--- src/rtl/dmem_arbiter.sv ---
// dmem_arbiter: two-port arbiter/sequencer in front of the single-port data RAM.
// Port 0 = core load/store, port 1 = program loader / debug master.
// Each transaction runs IDLE -> ADDR -> DATA -> DONE, one cycle per state.
// Optional feature: define DMEM_ARB_RR_EN for round-robin tie breaking;
// without it a tie always goes to port 0. The port-1 burst lock works in both.
module dmem_arbiter #(
  parameter int AW = 32,
  parameter int DW = 32
) (
  input  logic          clk,
  input  logic          rst,
  input  logic          m0_req,
  input  logic          m0_we,
  input  logic [AW-1:0] m0_addr,
  input  logic [DW-1:0] m0_wdata,
  output logic          m0_ack,
  output logic [DW-1:0] m0_rdata,
  input  logic          m1_req,
  input  logic          m1_we,
  input  logic [AW-1:0] m1_addr,
  input  logic [DW-1:0] m1_wdata,
  input  logic          m1_lock,
  output logic          m1_ack,
  output logic [DW-1:0] m1_rdata,
  output logic          ram_we,
  output logic [AW-1:0] ram_addr,
  output logic [DW-1:0] ram_din,
  input  logic [DW-1:0] ram_dout
);

  localparam logic [1:0] S_IDLE = 2'd0;
  localparam logic [1:0] S_ADDR = 2'd1;
  localparam logic [1:0] S_DATA = 2'd2;
  localparam logic [1:0] S_DONE = 2'd3;

  logic [1:0] state;
  logic       owner;     // port that owns the current transaction
  logic       last_gnt;  // port granted most recently
  logic       cur_we;    // ram_we is cleared after ADDR, so remember the direction here
  logic       win;       // arbitration result, only meaningful in IDLE

  // Pick the winner: lock first, then a lone requester, then the tie policy.
  always_comb begin
    win = 1'b0;
    if (last_gnt && m1_lock && m1_req) begin
      win = 1'b1;
    end else if (m0_req && !m1_req) begin
      win = 1'b0;
    end else if (m1_req && !m0_req) begin
      win = 1'b1;
    end else begin
`ifdef DMEM_ARB_RR_EN
      // last_gnt resets to 1, so the first tie after reset goes to port 0.
      win = ~last_gnt;
`else
      win = 1'b0;
`endif
    end
  end

  // Sequencer: latch the winner's access, pulse ram_we for one cycle,
  // capture read data and issue a one-cycle ack to the owner.
  always_ff @(posedge clk or posedge rst) begin
    if (rst) begin
      state    <= S_IDLE;
      owner    <= 1'b0;
      last_gnt <= 1'b1;
      cur_we   <= 1'b0;
      m0_ack   <= 1'b0;
      m1_ack   <= 1'b0;
      m0_rdata <= '0;
      m1_rdata <= '0;
      ram_we   <= 1'b0;
      ram_addr <= '0;
      ram_din  <= '0;
    end else begin
      case (state)
        S_IDLE: begin
          if (m0_req || m1_req) begin
            owner    <= win;
            last_gnt <= win;
            cur_we   <= win ? m1_we : m0_we;
            ram_we   <= win ? m1_we : m0_we;
            ram_addr <= win ? m1_addr : m0_addr;
            ram_din  <= win ? m1_wdata : m0_wdata;
            state    <= S_ADDR;
          end
        end
        S_ADDR: begin
          ram_we <= 1'b0;
          state  <= S_DATA;
        end
        S_DATA: begin
          // RAM output is valid now (one cycle after the address was presented).
          if (!cur_we) begin
            if (owner) m1_rdata <= ram_dout;
            else       m0_rdata <= ram_dout;
          end
          if (owner) m1_ack <= 1'b1;
          else       m0_ack <= 1'b1;
          state <= S_DONE;
        end
        default: begin
          // DONE: requests are ignored here; a held req is seen next IDLE.
          m0_ack <= 1'b0;
          m1_ack <= 1'b0;
          state  <= S_IDLE;
        end
      endcase
    end
  end

endmodule

--- config.mk ---
export PLATFORM = asap7
export DESIGN_NAME = dmem_arbiter
export DESIGN_NICKNAME = d
export VERILOG_FILES = /design/src/rtl/dmem_arbiter.sv
export SDC_FILE = /design/constraint.sdc
export NUM_CORES = 1
export LEC_CHECK = 0
export BUFFER_PORTS_ARGS = -buffer_cell BUFx2_ASAP7_75t_R
export CORE_MARGIN = 3
export CORE_UTILIZATION = 47
export CORNER = TC
export DETAILED_ROUTE_END_ITERATION = 6
export GPL_ROUTABILITY_DRIVEN = 0
export PLACE_DENSITY = 0.79
export REMOVE_ABC_BUFFERS = 1
export SLEW_MARGIN = 30
export SYNTH_ARGS = -nofsm -noshare
export SYNTH_HDL_FRONTEND = slang
export SYNTH_SLANG_ARGS = --single-unit
--- constraint.sdc ---
# times in ps, capacitances in fF
create_clock -name clk -period 570 [get_ports clk]
set_clock_uncertainty 10 [all_clocks]
set_input_delay 114 -clock clk [delete_from_list [all_inputs] [get_ports clk]]
set_output_delay 114 -clock clk [all_outputs]
set_load 2 [all_outputs]
* Word level (Yosys, flattened, before mapping) *
Cells that the tools add are included.

word-level totals
  flip-flop bits (word level) = 136
  bits of input ports = 167
  output and inout bits = 131
  logic and storage cells = 49

operators by class
  equal/unequal tests = 5
  mux-type cells = 14
  bitwise gates (word level) = 3
  reductions and logical operators = 16

operators with widths
  operator                                             number
  two-way mux 32 bit                                   2
  AND reduction 2 bit                                  4
  two-way mux 1 bit                                    7
  inequality test 2 bit, second input constant         3
  one-hot mux 1 bit (2 select lines)                   3
  one-hot mux 2 bit (3 select lines)                   1
  AND reduction 3 bit                                  2
  logical AND 1 bit                                    4
  NOT 1 bit                                            3
  equality test 2 x 1 -> 1 bit, second input constant  1
  equality test 2 bit, second input constant           1
  logical NOT 1 bit                                    2
  logical NOT 2 bit                                    1
  two-way mux 2 bit                                    1
  nonzero test 2 bit                                   1
  OR reduction 2 bit                                   1
  logical OR 1 bit                                     1

* Depth between registers and ports, before layout *
Gate-level depths: netlist of run 1.

  depth after elaboration = 8
  depth in mapped cells = 7
  mapped depth without buffers = 4

* Least setup slack after synthesis of run 1 *
OpenSTA, ideal clock, no wires.

  path kind = input to register
  start point = in m1_lock
  end point = reg ram_din[10]
  library setup time = 18.8 ps
  arrival time = 247.4 ps
  setup slack = 293.7 ps
  stages on the path = 6
  cell sequence = INVx1 OAI21x1 BUFx2 BUFx2 AO21x1 OA22x2

on the way
  longest elaborated chain between the ends = 4

ends and longest elaborated chain
  item                             RTL line  RTL
  start: declaration               22        input logic m1_lock,
  logical AND 1 bit (2 in series)  45        if (last_gnt && m1_lock && m1_req) begin
  two-way mux 1 bit                45
  two-way mux 32 bit               85        ram_din <= win ? m1_wdata : m0_wdata;
  end signal: assignment           85
  end: declaration                 27        output logic [DW-1:0] ram_din,

Every way passes these cells.
A chain may end at the register's enable or synchronous reset.

* Worst setup path after layout of run 1 *
  start point = reg state[0]
  end point = reg m1_rdata[27]

on the way
  longest elaborated chain between the ends = 2

ends and longest elaborated chain
  item                                  RTL line  RTL
  start: declaration                    36        logic [1:0] state;
  start signal: assignment              65        state <= S_IDLE;
  start signal: assignment              86        state <= S_ADDR;
  start signal: assignment              91        state <= S_DATA;
  equality test 2 bit                   77        case (state)
  AND reduction 3 bit (no source line)  --
  end signal: assignment                96        if (owner) m1_rdata <= ram_dout;
  end: declaration                      24        output logic [DW-1:0] m1_rdata,

Every way passes these cells.

==> flow_summary_export.csv, run 1 <==
group,metric,value,unit
cells_and_area,antennaDiodeCount,0,
global_routing,grt_pass1_wl,4615,µm
logic_synthesis,ys_types,24,
logic_synthesis,yosys.area.top_type_share,0.4889,
floorplanning,pin_count,298,
logic_synthesis,synth.most_common_cell,"INVx1",
pwr,ir_worst_vdd,4.311,mV
worst_setup_path,worst-r2r-cell-count,5,
drt,wl_per_cell,2.534,µm
worst_setup_path,path_class,"reg -> reg",
clock_tree,ctsResizeCount,0,
clock_tree,clock_path_buffers,2,
global_routing,grt_usage,0.08548,
cells_and_area,area_growth,30.09,%
timing,fmax,2815,MHz
cells_and_area,drive_gt1_frac,0.5255,
floorplanning,fp.dieArea,440.1,µm²
placed_design,dp.cells,1234,
drt,wl_m2,1017,µm
timing,slew_headroom,0.3411,
worst_setup_path,r2r-start,"state[0]$_DFFE_PP0P_",
placed_design,dp_hpwl,2468,µm
clock_tree,cts_buffers,17,
timing,timing.final.ws_setup,214.7,ps
global_routing,grt_pass1_vias,7663,
worst_setup_path,cp.required,623,ps
worst_setup_path,cp-end-kind,"register",
drt,postRouteAntennaNets,0,
timing,tns,0,ps
clock_tree,cts_tree,"built",
timing,hold_viol,0,
pwr,p_leak,0.09416,µW
logic_synthesis,yosysWarningCount,1,
logic_synthesis,synth.top_cells.by_count,"INVx1 (138), DFFASRHQNx1 (136), OA21x2 (134)",
timing,worst_slew_pin_slew,210.8,ps
clock_tree,clkLatencyLatePin,83,ps
drt,wl_m4,768,µm
timing,post-route-min-period,355.3,ps
clock_tree,holdBufCountCts,0,
logic_synthesis,syn_area,105.4,µm²
logic_synthesis,synth_cells,742,
drt,wl_m3,1154,µm
run,max-cap-violations,0,
worst_setup_path,r2r_slack,215,ps
logic_synthesis,synthTopCellsByArea,"DFFASRHQNx1 (49%), OA21x2 (13%), OA22x2 (8.8%)",
logic_synthesis,avgSynthCellArea,0.1421,µm²
clock_tree,cts.sinks,136,
floorplanning,coreArea,217.3,µm²
floorplanning,start_util,0.4852,
logic_synthesis,async_flop_share,1.000,
drt,num_vias,8293,
pwr,power_density,12130,mW/mm²
worst_setup_path,crit_path_max_fanout,44,
timing,rsz0062_at_grt,"false",
pwr,total_power,1664,µW
clock_tree,htree_num_levels,4,
global_routing,grt_max_degree,89,
logic_synthesis,ys_seq_area_frac,0.4889,
logic_synthesis,yosys.area.top_type,"DFFASRHQNx1",
drt,drc_errors,0,
drt,dr.pass1.iters,4,
drt,post_drt_via_cell_ratio,6.545,
cells_and_area,nets,1314,
clock_tree,cts.clk_slew.worst_paths,16,ps
worst_setup_path,startpoint_type,"register",
placed_design,portBuffers,297,
clock_tree,cts_root_buffer,"BUFx4",
floorplanning,die_w,20.98,µm
worst_setup_path,slowest_stage,"OR3x1",
logic_synthesis,synth-main-ff-cell,"DFFASRHQNx1",
floorplanning,num_rows,54,
min_path,holdCritPathClass,"in -> async",
logic_synthesis,synth-seq-cells,136,
worst_setup_path,path_cells,"NAND2x1 -> OR3x1 -> BUFx6f -> NAND2x1 -> OA21x2",
worst_setup_path,worstPathArrival,408,ps
timing,period_share,0.6233,
worst_setup_path,r2r-end,"m1_rdata[27]$_DFFE_PP0P_",
timing,setup_violations,0,
worst_setup_path,slowest_delay,95,ps
global_routing,gr-total-overflow,0,
cells_and_area,fill_cells,1210,
cells_and_area,final_cells,1267,
clock_tree,post-cts-setup-buffers,0,
outcome,outcome,"finished, final reports clean",
worst_setup_path,worst_path_most_repeated_cell,"NAND2x1",
drt,drt_iter0_drc,145,
drt,wl,3210,µm
timing,slew_violations,0,
floorplanning,dieHeight,20.98,µm
placed_design,dp_slack,180.6,ps
## sequential cells by signal, indices dropped and copies added, names as in the netlist
name	cells
cur_we	1
last_gnt	1
m0_ack	1
m0_rdata	32
m1_ack	1
m1_rdata	32
owner	1
ram_addr	32
ram_din	32
ram_we	1
state	2
## placed cells by master (no fill, tap or decap), types with 3 or more instances in the layout
cell type    Yosys  routed
AND2x2          65      65
AO21x1          66      66
BUFx10           0      16
BUFx2           31     297
BUFx3           11       4
BUFx6f          10       5
DFFASRHQNx1    136     136
INVx1          138     136
INVx3            0       5
INVx5            0       3
INVx6            0       3
NAND2x1         66      66
OA21x2         134     134
OA22x2          64      64
OR3x1            3       3
TIEHIx1          1     136
## cells by family (layout without fill, tap and decap cells)
kind of cell	after synthesis	count (layout)	share of synthesized area
AOI/OAI and AO/OA	270	270	0.2799
buffers and inverters	195	477	0.1127
and+or+nand+nor	139	139	0.1166
DFF	136	136	0.4889
other	1	136	0.0004148
xor gates and xnor gates	1	1	0.001521
## critical path, delay by kind of cell (launching register included)
kind / cells / cell delay, ps
compound gates: 1 / 24
simple gates: 3 / 139
flops: 1 / 84
buf+inv: 1 / 63
## worst max path at each step
stage | from | endpoint | slack, ps | cells past startpoint
floorplan | rst | last_gnt$_DFFE_PP1P_ | -72 | 1
global placement | m1_req | ram_addr[18]$_DFFE_PP0P_ | 186 | 6
detailed placement | m1_req | ram_addr[4]$_DFFE_PP0P_ | 181 | 6
CTS | state[0]$_DFFE_PP0P_ | m1_rdata[27]$_DFFE_PP0P_ | 217 | 5
global route | state[0]$_DFFE_PP0P_ | m1_rdata[27]$_DFFE_PP0P_ | 201 | 5
finish | state[0]$_DFFE_PP0P_ | m1_rdata[27]$_DFFE_PP0P_ | 215 | 5
## metal layers
layer | share of wire | GRT usage | vias to the layer above
M1 | - | - | 3059
M2 | 0.32 | 0.1648 | 4369
M3 | 0.36 | 0.1303 | 699
M4 | 0.24 | 0.09368 | 166
M5 | 0.084 | 0.04383 | 0
M6 | 0 | 0 | 0
M7 | 0 | 0 | -
## power by group
part / leakage, µW / internal [µW] / total (µW) / switching (µW)
clock network: 0.00690 / 146 / 271 / 125
logic: 0.0620 / 414 / 806 / 392
registers: 0.0252 / 510 / 587 / 76.7
## area by class of cell
cell class	count	area [µm²]	area share
inverter	138	6.109	0.04454
sequential	136	51.55	0.3758
multi-input combinational	410	41.96	0.3059
timing repair buffer	308	23.37	0.1704
tap	108	3.149	0.02296
clock buffer	19	3.718	0.02710
tie	136	5.949	0.04337
clock inverter	12	1.356	0.009885
## per-stage QoR
stage | area, µm² | hold WS, ps | util
2_1_floorplan | 105.5 | 47.22 | -
3_3_place_gp | 131.4 | 49.13 | 0.6049
3_5_place_dp | 131.5 | 49.35 | 0.6049
4_1_cts | 136.5 | 38.22 | 0.6283
5_1_grt | 137.2 | 24.63 | 0.6312
6_report | 137.2 | 29.20 | 0.6312
Power figures use the tool's default switching activity.
==> run 2: changes to the inputs <==
clock period = 290 ps   (was 570 ps; I/O delays follow)
==> flow_summary_export.csv, run 2 (synthesized netlist as in run 1, its figures left out) <==
group,metric,value,unit
outcome,outcome,"complete, but fails checks",
outcome,violations,"negative setup slack",
worst_setup_path,startpoint_type,"register",
floorplanning,pin_count,298,
pwr,p_sw,1193,µW
clock_tree,clkLatencyLatePin,83,ps
placed_design,dp_slack,23.27,ps
placed_design,dp_hpwl,2491,µm
global_routing,grt_max_degree,68,
drt,wl,3310,µm
drt,num_vias,8766,
placed_design,place_area,132.9,µm²
floorplanning,die_w,20.98,µm
floorplanning,dieHeight,20.98,µm
timing,setup_violations,31,
clock_tree,cts_root_buffer,"BUFx4",
min_path,holdCritPathClass,"in -> reg",
floorplanning,start_util,0.4852,
clock_tree,clock_path_buffers,2,
global_routing,grt_pass1_vias,7816,
floorplanning,coreArea,217.3,µm²
drt,drc_errors,0,
worst_setup_path,cp.required,342,ps
worst_setup_path,path_cells,"AND2x4 -> NAND2x2 -> BUFx10 -> AO21x1 -> OA22x2",
timing,timing.final.ws_setup,-14.72,ps
drt,drt_iter0_drc,228,
pwr,clockPowerShare,0.165,
run,max-cap-violations,0,
worst_setup_path,crit_cells,5,
cells_and_area,drive_gt1_frac,0.5618,
worst_setup_path,crit_buf_inv,1,
clock_tree,cts_tree,"built",
cells_and_area,final_design_area_no_fill,144.9,µm²
pwr,p_leak,0.1018,µW
pwr,power_switching_share,0.3592,
clock_tree,cts.clk_slew.worst_paths,18,ps
clock_tree,htree_num_levels,4,
worst_setup_path,worst-r2r-cell-count,5,
timing,post-route-min-period,304.7,ps
global_routing,grt_usage,0.08669,
drt,wl_per_cell,2.428,µm
pwr,ir_worst_vdd,8.128,mV
timing,slew_violations,0,
min_path,hold_path_depth,3,
timing,fmax,3282,MHz
pwr,combPwrFrac,0.488,
cells_and_area,nets,1409,
worst_setup_path,r2r_slack,-15,ps
cells_and_area,antennaDiodeCount,0,
timing,hold_viol,0,
pwr,total_power,3323,µW
timing,period_share,1.051,
timing,slew_headroom,0.4538,
floorplanning,fp.dieArea,440.1,µm²
placed_design,portBuffers,297,
worst_setup_path,path_class,"reg -> reg",
floorplanning,num_rows,54,
cells_and_area,mostFrequentLayoutCells,"BUFx2 (386), INVx1 (136), DFFASRHQNx1 (136), TIEHIx1 (136), OA21x2 (134)",
cells_and_area,area_growth,37.46,%
global_routing,gr-total-overflow,0,
worst_setup_path,slowest_stage,"DFFASRHQNx1",
worst_setup_path,worstPathArrival,357,ps
worst_setup_path,crit_family,"flip-flops",
worst_setup_path,crit_path_max_fanout,67,
global_routing,grt_pass1_wl,4700,µm
worst_setup_path,slowest_delay,85,ps
drt,post_drt_via_cell_ratio,6.431,
drt,postRouteAntennaNets,0,
drt,dr.pass1.iters,4,
cells_and_area,final_common_cell,"BUFx2",
clock_tree,cts.sinks,136,
worst_setup_path,cp-end-kind,"register",
pwr,power_density,22920,mW/mm²
pwr,pwr-share-seq,0.348,
timing,worst_slew_pin_slew,174.8,ps
clock_tree,cts_buffers,17,
pwr,internal_power,2129,µW
run 2: cell types whose count changed in the layout (fill, tap and decap cells not counted), sizes merged:
cell / before / now
BUF: 327 / 422
CKINVDC: 1 / 3
INV: 149 / 148
run 2: power groups by stage:
| stage | clock [µW] | sequential (µW) | combinational, µW |
|---|---|---|---|
| 2_1_floorplan | 0 | 1160 | 1090 |
| 3_3_place_gp | 0 | 1160 | 1600 |
| 3_5_place_dp | 0 | 1170 | 1610 |
| 4_1_cts | 553 | 1160 | 1620 |
| 5_1_grt | 569 | 1170 | 1710 |
| 6_report | 547 | 1150 | 1620 |
run 2: through the flow:
stage	instances	TNS, ps	util	hold slack [ps]
4_1_cts	1311	0	0.6496	0.05912
3_3_place_gp	1243	0	0.6114	49.35
6_report	1363	-290.4	0.6670	4.171
2_1_floorplan	820	-30370	-	47.22
5_1_grt	1363	-202.9	0.6670	0.04317
3_5_place_dp	1243	0	0.6114	49.69
run 2: cell type report:
type                            instances  area (µm²)
Clock buffer                           19       3.645
Clock inverter                         13       2.012
Fill cell                            1168       72.36
Inverter                              138       6.094
Multi-Input combinational cell        410       41.96
Sequential cell                       136       51.55
Tap cell                              108       3.149
Tie cell                              136       5.949
Timing Repair Buffer                  403       30.57
run 2: worst paths after layout:
path | startpoint | endpoint
setup / recovery | state[1]$_DFFE_PP0P_ | ram_addr[3]$_DFFE_PP0P_
hold / removal | ram_dout[21] | m0_rdata[21]$_DFFE_PP0P_
setup reg to reg | state[1]$_DFFE_PP0P_ | ram_addr[3]$_DFFE_PP0P_
hold reg to reg | cur_we$_DFFE_PP0P_ | cur_we$_DFFE_PP0P_
max in group asynchronous | rst | ram_din[12]$_DFFE_PP0P_
min in group asynchronous | rst | m1_rdata[0]$_DFFE_PP0P_
run 2: worst min-delay path: stages:
cell    delay [ps]
BUFx2           15
BUFx2           18
OA21x2          22
run 2: metal layers:
metal	track usage	up-vias	wire length, µm
M1	-	3250	-
M2	0.1673	4585	997
M3	0.1344	783	1240
M4	0.09855	146	833
M5	0.03766	2	233
M6	0	0	5
M7	0	-	0
run 2: timing repair:
item,4_1_cts,5_1_grt
setup buffers,0,0
setup endpoints to repair,0,0
hold buffers,36,52
hold endpoints to repair,100,52
gates resized for setup,0,0
==> run 3: changes to the inputs <==
CORE_UTILIZATION = 56   (was 47)
PLACE_DENSITY = 0.88   (was 0.79)
clock period = 390 ps   (was 290 ps; I/O delays follow)
==> flow_summary_export.csv, run 3 (synthesized netlist as in run 1, its figures left out) <==
group,metric,value,unit
outcome,outcome,"finished, final reports clean",
drt,wl_m4,798,µm
clock_tree,cts.sinks,136,
worst_setup_path,r2r_slack,73,ps
cells_and_area,final_cells,1262,
worst_setup_path,worstPathArrival,369,ps
timing,timing.final.ws_setup,72.99,ps
placed_design,place_area,132.0,µm²
floorplanning,die_w,19.72,µm
pwr,power_switching_share,0.3590,
drt,drc_errors,0,
pwr,pwr-share-seq,0.353,
timing,rsz0062_at_grt,"false",
timing,period_share,0.8129,
pwr,power_density,17700,mW/mm²
timing,whs,6.107,ps
clock_tree,cts.clk_slew.worst_paths,16,ps
cells_and_area,mostFrequentLayoutCells,"BUFx2 (297), INVx1 (136), DFFASRHQNx1 (136), TIEHIx1 (136), OA21x2 (134)",
clock_tree,clock_path_buffers,2,
worst_setup_path,cp.required,442,ps
global_routing,grt_pass1_vias,7868,
placed_design,dp_slack,85.43,ps
clock_tree,ctsResizeCount,0,
floorplanning,num_rows,49,
pwr,internal_power,1561,µW
clock_tree,holdBufCountCts,0,
floorplanning,start_util,0.5834,
timing,post-route-min-period,317.0,ps
drt,wl_m3,1145,µm
cells_and_area,area_growth,30.46,%
cells_and_area,final_common_cell,"BUFx2",
clock_tree,post-cts-setup-buffers,0,
placed_design,dp.cells,1230,
timing,setup_violations,0,
worst_setup_path,r2r-end,"ram_din[30]$_DFFE_PP0P_",
floorplanning,pin_count,298,
worst_setup_path,path_class,"reg -> reg",
clock_tree,htree_num_levels,4,
clock_tree,cts_tree,"built",
timing,slew_violations,0,
drt,drt_iter0_drc,217,
floorplanning,fp.dieArea,388.9,µm²
placed_design,portBuffers,297,
min_path,holdCritPathClass,"in -> async",
pwr,p_leak,0.09477,µW
pwr,total_power,2435,µW
clock_tree,cts_buffers,17,
timing,fmax,3154,MHz
worst_setup_path,crit_path_max_fanout,46,
worst_setup_path,startpoint_type,"register",
timing,worst_slew_pin_slew,139.0,ps
cells_and_area,antennaDiodeCount,0,
clock_tree,clkLatencyLatePin,83,ps
drt,num_vias,8323,
run,max-cap-violations,0,
cells_and_area,drive_gt1_frac,0.5275,
drt,postRouteAntennaNets,0,
clock_tree,cts_root_buffer,"BUFx4",
cells_and_area,nets,1318,
floorplanning,dieHeight,19.72,µm
drt,wl,3142,µm
drt,wl_per_cell,2.490,µm
worst_setup_path,worst-r2r-cell-count,4,
placed_design,dp_hpwl,2464,µm
floorplanning,coreArea,180.7,µm²
worst_setup_path,r2r-start,"state[0]$_DFFE_PP0P_",
cells_and_area,final_design_area_no_fill,137.6,µm²
timing,hold_viol,0,
worst_setup_path,crit_start,"state[0]$_DFFE_PP0P_",
global_routing,gr-total-overflow,0,
pwr,combPwrFrac,0.483,
global_routing,grt_max_degree,61,
pwr,clockPowerShare,0.163,
global_routing,grt_usage,0.09501,
worst_setup_path,cp-end-kind,"register",
drt,dr.pass1.iters,6,
drt,wl_m2,908,µm
drt,post_drt_via_cell_ratio,6.595,
pwr,ir_worst_vdd,5.687,mV
global_routing,grt_pass1_wl,4570,µm
pwr,p_sw,874.0,µW
timing,slew_headroom,0.5657,
-- run 3: cell count changes in the layout (fill, tap and decap cells not counted), sizes merged --
cell	change
BUF	-92
INV	+1
-- run 3: critical path: stages, from the launching register on --
cell	delay, ps
DFFASRHQNx1	84
AND2x4	34
AND2x2	55
BUFx10	46
OA22x2	39
-- run 3: per-stage QoR --
| stage | utilization | setup TNS (ps) |
|---|---|---|
| after CTS | 0.7611 | 0 |
| after detailed placement | 0.7301 | 0 |
| after floorplan | - | -11079 |
| after global placement | 0.7301 | 0 |
| final | 0.7611 | 0 |
| after global routing | 0.7611 | 0 |
-- run 3: worst max path at each step --
stage / endpoint / slack, ps / cells past startpoint
detailed placement: ram_addr[9]$_DFFE_PP0P_ / 85 / 5
finish: ram_din[30]$_DFFE_PP0P_ / 73 / 4
CTS: m1_rdata[10]$_DFFE_PP0P_ / 84 / 5
global placement: ram_din[12]$_DFFE_PP0P_ / 87 / 5
floorplan: last_gnt$_DFFE_PP1P_ / -216 / 1
global route: m1_rdata[10]$_DFFE_PP0P_ / 69 / 5
-- run 3: final cells by class --
type	count	area, µm²
Sequential cell	136	51.55
Fill cell	923	43.19
Timing Repair Buffer	312	23.55
Clock buffer	18	3.543
Clock inverter	14	2.056
Tie cell	136	5.949
Multi-Input combinational cell	410	41.96
Tap cell	98	2.858
Inverter	138	6.094
-- run 3: power groups by stage --
stage | combinational [µW] | sequential [µW] | clock (µW)
6_report | 1180 | 861 | 397
2_1_floorplan | 812 | 859 | 0
3_5_place_dp | 1180 | 871 | 0
5_1_grt | 1240 | 873 | 413
3_3_place_gp | 1170 | 866 | 0
4_1_cts | 1190 | 862 | 401
-- run 3: per-layer routing --
layer,global-route usage,part of all wire
M2,0.1789,0.29
M3,0.1434,0.36
M4,0.1048,0.25
M5,0.05400,0.092
M6,0,0
M7,0,0
